[src/rtl/rom_burst_arbiter.sv]
// rom_burst_arbiter
// Two-port round-robin arbiter and burst sequencer in front of a single-port
// control ROM. A granted requester gets one ROM read issued per cycle for
// the length of its burst. The returned words are steered back to it with
// per-port valid and done strobes.
//
// Ports:
//   clk, rst            clock and asynchronous active-high reset
//   req_a / req_b       burst request, level, only looked at while idle
//   addr_a / addr_b     burst start address, sampled with the request
//   len_a / len_b       burst length, 1..15 words, 0 means 16 words
//   gnt_a / gnt_b       one-cycle pulse in the first issue cycle of a burst
//   rvalid_a / rvalid_b rdata holds a word for this port
//   done_a / done_b     high together with the last rvalid of a burst
//   rdata               ROM data passed straight through, shared by both ports
//   rom_en / rom_addr   ROM read port
//   rom_data            ROM read data, valid LAT cycles after rom_en
module rom_burst_arbiter #(
    parameter int AW  = 8,
    parameter int DW  = 16,
    parameter int LAT = 1
) (
    input  logic          clk,
    input  logic          rst,
    input  logic          req_a,
    input  logic [AW-1:0] addr_a,
    input  logic [3:0]    len_a,
    input  logic          req_b,
    input  logic [AW-1:0] addr_b,
    input  logic [3:0]    len_b,
    output logic          gnt_a,
    output logic          gnt_b,
    output logic          rvalid_a,
    output logic          rvalid_b,
    output logic          done_a,
    output logic          done_b,
    output logic [DW-1:0] rdata,
    output logic          rom_en,
    output logic [AW-1:0] rom_addr,
    input  logic [DW-1:0] rom_data
);

    typedef enum logic [1:0] {
        IDLE  = 2'd0,
        BURST = 2'd1,
        DRAIN = 2'd2
    } state_t;

    state_t        state;
    logic [AW-1:0] cur_addr;
    logic [4:0]    remaining;
    logic          owner_b;
    logic          last_b;
    logic          grant_a;
    logic          grant_b;
    logic          issue;
    logic          issue_last;
    logic          out_done;

    logic [LAT-1:0] pipe_valid;
    logic [LAT-1:0] pipe_owner_b;
    logic [LAT-1:0] pipe_last;

    // Round-robin choice while idle. A lone request always wins. When both
    // ports ask at once, the port that was not served last wins. last_b
    // resets to 1, so A wins the very first contention.
    always_comb begin
        grant_a = 1'b0;
        grant_b = 1'b0;
        if (state == IDLE) begin
            if (req_a && req_b) begin
                grant_a = last_b;
                grant_b = ~last_b;
            end else if (req_a) begin
                grant_a = 1'b1;
            end else if (req_b) begin
                grant_b = 1'b1;
            end
        end
    end

    assign issue      = (state == BURST);
    assign issue_last = issue && (remaining == 5'd1);
    assign rom_en     = issue;
    assign rom_addr   = cur_addr;

    // Main sequencer. The grant pulse is registered, so it lands in the first
    // BURST cycle. cur_addr is not advanced on the final issue edge. That way
    // rom_addr keeps showing the last address actually read while the
    // sequencer drains or sits idle.
    always_ff @(posedge clk or posedge rst) begin
        if (rst) begin
            state     <= IDLE;
            cur_addr  <= '0;
            remaining <= 5'd0;
            owner_b   <= 1'b0;
            last_b    <= 1'b1;
            gnt_a     <= 1'b0;
            gnt_b     <= 1'b0;
        end else begin
            gnt_a <= 1'b0;
            gnt_b <= 1'b0;
            case (state)
                IDLE: begin
                    if (grant_a || grant_b) begin
                        owner_b  <= grant_b;
                        last_b   <= grant_b;
                        gnt_a    <= grant_a;
                        gnt_b    <= grant_b;
                        cur_addr <= grant_b ? addr_b : addr_a;
                        if (grant_b) begin
                            remaining <= (len_b == 4'd0) ? 5'd16 : {1'b0, len_b};
                        end else begin
                            remaining <= (len_a == 4'd0) ? 5'd16 : {1'b0, len_a};
                        end
                        state <= BURST;
                    end
                end
                BURST: begin
                    remaining <= remaining - 5'd1;
                    if (remaining == 5'd1) begin
                        state <= DRAIN;
                    end else begin
                        cur_addr <= cur_addr + AW'(1);
                    end
                end
                DRAIN: begin
                    if (out_done) begin
                        state <= IDLE;
                    end
                end
                default: begin
                    state <= IDLE;
                end
            endcase
        end
    end

    // Return pipeline. This is one stage per cycle of ROM latency. It carries
    // who the word belongs to and whether it closes the burst, so the strobes
    // line up exactly with rom_data at the last stage.
    always_ff @(posedge clk or posedge rst) begin
        if (rst) begin
            pipe_valid   <= '0;
            pipe_owner_b <= '0;
            pipe_last    <= '0;
        end else begin
            pipe_valid[0]   <= issue;
            pipe_owner_b[0] <= owner_b;
            pipe_last[0]    <= issue_last;
            for (int i = 1; i < LAT; i++) begin
                pipe_valid[i]   <= pipe_valid[i-1];
                pipe_owner_b[i] <= pipe_owner_b[i-1];
                pipe_last[i]    <= pipe_last[i-1];
            end
        end
    end

    assign rvalid_a = pipe_valid[LAT-1] & ~pipe_owner_b[LAT-1];
    assign rvalid_b = pipe_valid[LAT-1] &  pipe_owner_b[LAT-1];
    assign done_a   = rvalid_a & pipe_last[LAT-1];
    assign done_b   = rvalid_b & pipe_last[LAT-1];
    assign out_done = pipe_valid[LAT-1] & pipe_last[LAT-1];
    assign rdata    = rom_data;

endmodule
[config.mk]
export PLATFORM = ihp-sg13g2
export DESIGN_NAME = rom_burst_arbiter
export DESIGN_NICKNAME = d
export VERILOG_FILES = /design/src/rtl/rom_burst_arbiter.sv
export SDC_FILE = /design/constraint.sdc
export NUM_CORES = 1
export LEC_CHECK = 0
export ABC_CLOCK_PERIOD_IN_PS = 3400
export CAP_MARGIN = 20
export CORE_MARGIN = 22
export CORE_UTILIZATION = 40
export CTS_CLUSTER_SIZE = 7
export DETAILED_ROUTE_END_ITERATION = 12
export DONT_BUFFER_PORTS = 1
export PLACE_DENSITY = 0.58
export SYNTH_ARGS = -nofsm -noshare
export SYNTH_HDL_FRONTEND = slang
export SYNTH_SLANG_ARGS = --single-unit
[constraint.sdc]
create_clock -name clk -period 3.4 [get_ports clk]
set_input_delay 0.68 -clock clk [delete_from_list [all_inputs] [get_ports clk]]
set_output_delay 0.68 -clock clk [all_outputs]
set_load 0.03 [all_outputs]
==> results of run 1 <==
kinds of logic after synthesis:
logic type / after synthesis
flops: 22
mux: 11
simple gates: 57
compound gates: 34
xor+xnor: 3
buf+inv: 33
where the power goes:
group / total [W] / internal [W] / switching [W]
logic: 0.000396 / 0.000168 / 0.000228
clock network: 0.000114 / 0.0000560 / 0.0000581
registers: 0.000637 / 0.000517 / 0.000120
worst max path at each step:
stage,endpoint,slack (ns),cells after the start
3_3_place_gp,rom_addr[7]$_DFFE_PP0P_,1.56,7
3_5_place_dp,rom_addr[5]$_DFFE_PP0P_,1.48,7
5_1_grt,rom_addr[5]$_DFFE_PP0P_,1.59,7
6_report,rom_addr[5]$_DFFE_PP0P_,1.68,7
4_1_cts,rom_addr[5]$_DFFE_PP0P_,1.68,7
2_1_floorplan,rdata[0],1.91,1
routing by layer:
layer / up-vias / track usage (%) / share of wire [%]
Metal3: 18 / 8.02 / 44
Metal5: - / 0 / 0
Metal2: 498 / 12.9 / 54
Metal4: 0 / 0.0667 / 1.6
Metal1: 543 / - / -
cell type report:
type	instances	area (µm²)
Sequential cell	22	1080
Clock buffer	5	72.6
Clock inverter	2	10.9
Multi-Input combinational cell	105	1080
Inverter	10	56.2
Timing Repair Buffer	10	72.6
Fill cell	388	3470
metrics by stage:
step | instance area [µm²] | total power [W] | util, % | setup slack (ns) | std cells
floorplan | 2400 | 0.000958 | - | 1.91 | 160
global placement | 2290 | 0.00103 | 39.1 | 1.56 | 147
detailed placement | 2290 | 0.00104 | 39.1 | 1.48 | 147
CTS | 2370 | 0.00115 | 40.6 | 1.68 | 154
global route | 2370 | 0.00122 | 40.6 | 1.59 | 154
finish | 2370 | 0.00115 | 40.6 | 1.68 | 154
placed cells by master, fill, tap and decap left out, types with 4 or more instances in the layout:
cell / count
a21oi_1: 14
mux2_1: 11
dfrbpq_1: 22
nand2_1: 10
and2_1: 5
o21ai_1: 9
nand2b_1: 6
buf_4: 5
nor2_1: 13
nand3_1: 6
nor3_1: 4
inv_1: 11
buf_1: 10
a22oi_1: 6
==> impl_metrics.py, run 1 <==
metrics = {
    "status": {
        "status": "finished, final reports clean",
    },
    "global_routing": {
        "antenna_found_initial": 0,
        "grt_max_degree": 9,
        "overflow": 0,
        "track_usage_pct": 5.09,
        "grt_pass1_vias": 1098,
        "grt_pass1_wl_mm": 7.91,
    },
    "synthesis": {
        "yosysMostFrequentCell": "dfrbpq_1",
        "synth_comb_area_leader": "simple AND/OR/NAND/NOR gates",
        "synth_top_area_share_pct": 44.8,
        "synth_area_mm2": 0.00240,
        "synth_xor_area_share_pct": 1.81,
        "ys_seq_elements": 22,
        "synthCells": 160,
        "synth_compound_area_share_pct": 14.3,
        "syn_avg_cell_area_um2": 15.0,
        "ys_types": 26,
        "yosysSeqAreaShare_pct": 44.8,
        "synth_mux_area_share_pct": 8.30,
        "synthTopCellsByArea": "dfrbpq_1, mux2_1, buf_1",
        "synth_simple_gate_area_share_pct": 20.5,
        "syn_nets": 204,
        "yosys_warnings": 1,
        "synth_top_cells_by_count": "dfrbpq_1, buf_1, a21oi_1",
        "ys.flop_type": "dfrbpq_1",
        "netlist.top_cell.by_area": "dfrbpq_1",
    },
    "floorplanning": {
        "initial_core_util_pct": 41.1,
        "fp.dieH_um": 122,
        "well_tap_count": 0,
        "io_pins": 75,
        "die_w_um": 122,
        "die-area_mm2": 0.0148,
        "core_area_mm2": 0.00584,
        "fp-row-count": 20,
    },
    "setup_path": {
        "cp-end-kind": "flip-flop",
        "worstSetupStartpoint": "req_a",
        "r2r_start": "state[1]$_DFFE_PP0P_",
        "critical_path.max_stage_delay_ns": 0.30,
        "cp.arrival_ns": 1.79,
        "rr_endpoint": "rom_addr[5]$_DFFE_PP0P_",
        "critPathKind": "in2reg",
        "cp_max_fo": 8,
        "cp.required_ns": 3.47,
        "start_kind": "primary input",
        "rrSetupSlack_ns": 1.84,
        "path_buf_inv": 2,
        "cp_top_family": "buffers and inverters",
        "cp_slowest_cell": "nand3_1",
        "reg2reg_depth": 7,
        "worstPathCellList": "nand2b_1 > nand3_1 > inv_2 > buf_1 > mux2_1 > o21ai_1 > a21oi_1",
    },
    "drt": {
        "antenna_left": 0,
        "wl_per_cell_um": 33.5,
        "routed_wl_mm": 5.16,
        "drt_iter0_drc": 72,
        "wl_metal3_mm": 2.28,
        "firstDrtPassIters": 5,
        "viasPerCell": 6.88,
        "dr_wl_metal4_um": 81,
        "metal2Wirelength_mm": 2.80,
        "drc": 0,
        "vias": 1059,
    },
    "cells_and_area": {
        "area_growth_pct": -1.43,
        "drive_gt1_share_pct": 3.90,
        "nNetsFinal": 198,
        "largest_reg_flops": 8,
        "antenna_cells": 0,
    },
    "cts": {
        "cts.sink_count": 22,
        "root_buffer": "buf_4",
        "post_cts_resized": 0,
        "cts_buffers": 5,
        "cts_hold_buf": 0,
        "clk_path_buf_depth": 2,
        "htree_num_levels": 2,
        "postCtsSetupRepairBufs": 0,
        "clock_latency_ns": 0.19,
        "clk_pin_slew_ns": 0.04,
        "cts_tree": "done",
    },
    "timing": {
        "clock_skew_ns": 0.00477,
        "period_share_pct": 50.6,
        "rsz0062_at_grt": "false",
        "hold_slack_ns": 0.217,
        "setup_viol": 0,
        "setup-tns-final_ns": 0,
        "final_hold_viol_count": 0,
        "worst_slew_pin_slew_ns": 0.356,
        "drv_fanout": 0,
        "slew_headroom_pct": 85.8,
        "period_needed_ns": 1.72,
        "max_freq_mhz": 582,
        "slew_viol_final": 0,
    },
    "placement": {
        "dpl.hpwl_mm": 4.29,
        "numPortBuffers": 0,
        "gp_congestion": 0.527,
    },
    "min_path": {
        "hold_depth": 0,
        "min_to": "pipe_owner_b$_DFF_PP0_",
        "hold_start": "owner_b$_DFFE_PP0P_",
        "hp-class": "reg2reg",
    },
    "pwr": {
        "power_density_mw_per_mm2": 484,
        "ir_drop_mv": 4.36,
        "p_leak_nw": 223,
    },
    "flow_run": {
        "max_cap_viol_count": 0,
    },
}
Power figures use the tool's default switching activity.
==> run 2, diff against run 1 <==
ABC_CLOCK_PERIOD_IN_PS = 1600   (was 3400)
clock period = 1.6 ns   (was 3.4 ns; I/O delays follow)
==> impl_metrics.py, run 2 (synthesized netlist as in run 1, its figures left out) <==
metrics = {
    "min_path": {
        "hold_depth": 0,
        "min_to": "pipe_owner_b$_DFF_PP0_",
        "hp-class": "reg2reg",
        "hold_start": "owner_b$_DFFE_PP0P_",
    },
    "drt": {
        "wl_per_cell_um": 31.6,
        "viasPerCell": 6.94,
        "vias": 1096,
        "firstDrtPassIters": 4,
        "drc": 0,
        "antenna_left": 0,
        "routed_wl_mm": 4.99,
        "drt_iter0_drc": 60,
    },
    "placement": {
        "gp_congestion": 0.525,
        "dpl.hpwl_mm": 4.10,
        "numPortBuffers": 0,
        "dp_cells": 151,
    },
    "cts": {
        "clock_latency_ns": 0.19,
        "root_buffer": "buf_4",
        "post_cts_resized": 0,
        "clk_pin_slew_ns": 0.05,
        "postCtsSetupRepairBufs": 0,
        "cts_hold_buf": 0,
        "cts_tree": "done",
        "cts_buffers": 5,
        "htree_num_levels": 2,
        "cts.sink_count": 22,
        "clk_path_buf_depth": 2,
    },
    "floorplanning": {
        "well_tap_count": 0,
        "fp-row-count": 20,
        "io_pins": 75,
        "die_w_um": 122,
        "die-area_mm2": 0.0148,
        "initial_core_util_pct": 41.1,
        "core_area_mm2": 0.00584,
        "fp.dieH_um": 122,
    },
    "setup_path": {
        "rrSetupSlack_ns": 0.33,
        "critical_path.max_stage_delay_ns": 0.27,
        "cp.required_ns": 1.28,
        "reg2reg_depth": 6,
        "critPathKind": "reg2out",
        "start_kind": "flip-flop",
        "cp.arrival_ns": 0.99,
        "cp_max_fo": 8,
        "rr_endpoint": "rom_addr[0]$_DFFE_PP0P_",
        "cp_slowest_cell": "buf_1",
        "cp-end-kind": "primary output",
        "worstPathCellList": "nand2b_1 > inv_1 > buf_1",
        "r2r_start": "state[0]$_DFFE_PP0P_",
    },
    "cells_and_area": {
        "stdcell_count": 158,
        "antenna_cells": 0,
        "nNetsFinal": 202,
        "drive_gt1_share_pct": 4.43,
        "largest_reg_flops": 8,
        "final_common_cell": "dfrbpq_1",
        "mostFrequentLayoutCells": "dfrbpq_1, a21oi_1, nor2_1, buf_1",
        "area_growth_pct": -0.151,
    },
    "global_routing": {
        "grt_pass1_vias": 1010,
        "grt_max_degree": 9,
        "antenna_found_initial": 0,
        "track_usage_pct": 4.72,
        "overflow": 0,
        "grt_pass1_wl_mm": 7.14,
    },
    "timing": {
        "slew_viol_final": 0,
        "setup-tns-final_ns": 0,
        "period_needed_ns": 1.31,
        "slew_headroom_pct": 88.1,
        "final_hold_viol_count": 0,
        "period_share_pct": 81.8,
        "setup_viol": 0,
        "max_freq_mhz": 764,
        "worst_slew_pin_slew_ns": 0.298,
        "rsz0062_at_grt": "false",
        "clock_skew_ns": 0.00590,
        "drv_fanout": 0,
    },
    "pwr": {
        "p_leak_nw": 222,
        "ir_drop_mv": 4.16,
        "power_density_mw_per_mm2": 1020,
    },
    "status": {
        "status": "finished, final reports clean",
    },
    "flow_run": {
        "max_cap_viol_count": 0,
    },
}
## run 2: cell count changes in the layout (fill, tap and decap cells not counted), sizes merged
cell  delta
buf      +4
## run 2: per-stage QoR
step	setup WS [ns]	area [µm²]	utilization [%]	hold WS [ns]	power, W
2_1_floorplan	0.474	2400	-	0.193	0.00204
3_3_place_gp	0.327	2320	39.7	0.198	0.00219
3_5_place_dp	0.281	2320	39.7	0.199	0.00220
4_1_cts	0.282	2400	41.1	0.217	0.00245
5_1_grt	0.211	2400	41.1	0.222	0.00259
6_report	0.291	2400	41.1	0.213	0.00245
## run 2: final cells by class
class	instances	area (µm²)
Clock buffer	5	72.6
Clock inverter	2	10.9
Fill cell	375	3440
Inverter	10	56.2
Multi-Input combinational cell	105	1080
Sequential cell	22	1080
Timing Repair Buffer	14	103
## run 2: power breakdown
part | internal, W | switching [W] | total, W
clock | 0.000119 | 0.000121 | 0.000240
combinational | 0.000367 | 0.000486 | 0.000854
sequential | 0.00110 | 0.000257 | 0.00135
## run 2: routing by layer
layer   GRT usage (%)  routed length [µm]  vias up
Metal1              -                   -      545
Metal5              0                   0        -
Metal3           7.52                2270       34
Metal4         0.0667                 127        0
Metal2           11.8                2590      517
## run 2: worst max-delay path by stage
| stage | startpoint | endpoint | slack, ns | cells past startpoint |
|---|---|---|---|---|
| floorplan | req_a | rom_addr[1]$_DFFE_PP0P_ | 0.47 | 8 |
| global placement | req_b | rom_addr[0]$_DFFE_PP0P_ | 0.33 | 6 |
| detailed placement | req_b | rom_addr[0]$_DFFE_PP0P_ | 0.28 | 6 |
| CTS | state[0]$_DFFE_PP0P_ | rom_en | 0.28 | 3 |
| global route | state[0]$_DFFE_PP0P_ | rom_en | 0.21 | 3 |
| finish | state[0]$_DFFE_PP0P_ | rom_en | 0.29 | 3 |
## run 2: worst max-delay path: cells and delay by family, from the launching register on
family / cells / cell delay, ns
buffers and inverters: 2 / 0.42
DFF: 1 / 0.23
and+or+nand+nor: 1 / 0.15
==> run 3, diff against run 2 <==
ABC_AREA = 1   (was unset)
ABC_CLOCK_PERIOD_IN_PS = 1300   (was 1600)
clock period = 1.3 ns   (was 1.6 ns; I/O delays follow)
==> impl_metrics.py, run 3 <==
metrics = {
    "timing": {
        "hold_slack_ns": 0.210,
        "rsz0062_at_grt": "false",
        "slew_viol_final": 0,
        "final_hold_viol_count": 0,
        "worst_slack_ns": 0.149,
        "max_freq_mhz": 869,
        "slew_headroom_pct": 87.2,
        "clock_skew_ns": 0.00506,
        "setup_viol": 0,
        "period_share_pct": 88.5,
        "worst_slew_pin_slew_ns": 0.321,
        "drv_fanout": 0,
        "setup-tns-final_ns": 0,
        "period_needed_ns": 1.15,
    },
    "setup_path": {
        "cp_common_cell": "nand2_1",
        "cp_slowest_cell": "dfrbpq_1",
        "cp-end-kind": "flip-flop",
        "cp.required_ns": 1.38,
        "cp_max_fo": 8,
        "critPathKind": "reg2reg",
        "worstPathCellList": "nor3_2 > nand2_2 > buf_2 > buf_1 > nand2b_1 > nand2_1 > o21ai_1 > nand2_1 > nand2_1",
        "critical_path.max_stage_delay_ns": 0.23,
        "start_kind": "flip-flop",
        "cp.arrival_ns": 1.23,
    },
    "floorplanning": {
        "fp-row-count": 20,
        "core_area_mm2": 0.00599,
        "well_tap_count": 0,
        "io_pins": 75,
        "fp.dieH_um": 124,
        "die-area_mm2": 0.0153,
        "initial_core_util_pct": 42.2,
        "die_w_um": 124,
    },
    "synthesis": {
        "synthTopCellsByArea": "dfrbpq_1, nand2_1, nor2_1",
        "syn_nets": 245,
        "syn_avg_cell_area_um2": 12.6,
        "yosysMostFrequentCell": "nand2_1",
        "synth_top_cells_by_count": "nand2_1, nor2_1, dfrbpq_1",
        "ys_seq_elements": 22,
        "ys.flop_type": "dfrbpq_1",
        "synth_top_area_share_pct": 42.6,
        "yosysSeqAreaShare_pct": 42.6,
        "synthCells": 201,
        "synth_area_mm2": 0.00253,
        "netlist.top_cell.by_area": "dfrbpq_1",
        "ys_types": 19,
        "yosys_warnings": 1,
    },
    "drt": {
        "drt_iter0_drc": 65,
        "drc": 0,
        "routed_wl_mm": 5.71,
        "wl_per_cell_um": 27.3,
        "antenna_left": 0,
        "firstDrtPassIters": 4,
        "vias": 1282,
        "viasPerCell": 6.13,
    },
    "cells_and_area": {
        "mostFrequentLayoutCells": "nand2_1, nor2_1, inv_1, dfrbpq_1, buf_1",
        "nNetsFinal": 253,
        "drive_gt1_share_pct": 5.74,
        "area_growth_pct": 3.80,
        "largest_reg_flops": 8,
        "final_common_cell": "nand2_1",
        "antenna_cells": 0,
    },
    "flow_run": {
        "max_cap_viol_count": 0,
    },
    "pwr": {
        "power_density_mw_per_mm2": 1180,
        "ir_drop_mv": 8.61,
        "p_leak_nw": 215,
    },
    "placement": {
        "pre_cts_slack_ns": 0.109,
        "gp_congestion": 0.583,
        "dpl.hpwl_mm": 4.87,
        "numPortBuffers": 0,
    },
    "cts": {
        "htree_num_levels": 2,
        "clk_path_buf_depth": 2,
        "cts_tree": "done",
        "cts_buffers": 5,
        "cts.sink_count": 22,
        "clk_pin_slew_ns": 0.04,
        "postCtsSetupRepairBufs": 0,
        "root_buffer": "buf_4",
        "clock_latency_ns": 0.19,
    },
    "status": {
        "status": "finished, final reports clean",
    },
    "min_path": {
        "hp-class": "reg2reg",
    },
    "global_routing": {
        "grt_max_degree": 9,
        "track_usage_pct": 5.18,
        "overflow": 0,
        "grt_pass1_vias": 1300,
        "antenna_found_initial": 0,
        "grt_pass1_wl_mm": 8.79,
    },
}
## run 3: where the power goes
group / internal [W] / total, W / switching [W]
Combinational: 0.000422 / 0.00121 / 0.000789
Sequential: 0.00137 / 0.00160 / 0.000232
Clock: 0.000146 / 0.000294 / 0.000147
## run 3: cell type report
type                       count  area [µm²]
fill                         397        3360
multi-input combinational    139        1200
sequential                    22        1080
timing repair buffer          20         147
inverter                      21         120
clock buffer                   5        72.6
clock inverter                 2        10.9
## run 3: logic make-up after synthesis
kind of cell | share of synthesized area, %
AND/OR/NAND/NOR | 40.4
flip-flops | 42.6
buffers and inverters | 10.2
AO/OA/AOI/OAI | 6.24
XOR/XNOR | 0.574
## run 3: what timing repair did
item	CTS	global route
endpoints found under the setup margin	0	3
hold buffers	0	0
resized for setup	0	1
hold endpoints to repair	0	0
## run 3: critical path, delay by kind of cell (launching register included)
kind                   cells  cell delay, ns
and+or+nand+nor            6            0.47
DFF                        1            0.23
buffers and inverters      2            0.26
AOI/OAI and AO/OA          1            0.09
## run 3: path summary, 6_finish.rpt
check,start,to,slack [ns],cells after the start
max in group asynchronous,rst,gnt_a$_DFF_PP0_,0.66,2
max,state[0]$_DFFE_PP0P_,rom_addr[1]$_DFFE_PP0P_,0.15,9
min,owner_b$_DFFE_PP0P_,pipe_owner_b$_DFF_PP0_,0.21,0
max reg2reg,state[0]$_DFFE_PP0P_,rom_addr[1]$_DFFE_PP0P_,0.15,9
min in group asynchronous,rst,remaining[3]$_DFFE_PP0P_,0.38,1
min reg2reg,owner_b$_DFFE_PP0P_,pipe_owner_b$_DFF_PP0_,0.21,0
## run 3: per-layer routing
metal | vias to the layer above | wire length (µm) | part of all wire [%] | GRT usage, %
Metal5 | - | 0 | 0 | 0
Metal4 | 0 | 35 | 0.61 | 0
Metal3 | 18 | 2820 | 49 | 8.89
Metal2 | 603 | 2860 | 50 | 12.2
Metal1 | 661 | - | - | -
## run 3: through the flow
step / area (µm²) / total power (W) / utilization (%) / instances
floorplan: 2530 / 0.00250 / - / 201
CTS: 2620 / 0.00313 / 43.8 / 209
global route: 2630 / 0.00333 / 43.8 / 209
finish: 2630 / 0.00311 / 43.8 / 209
global placement: 2540 / 0.00280 / 42.4 / 202
detailed placement: 2540 / 0.00283 / 42.4 / 202
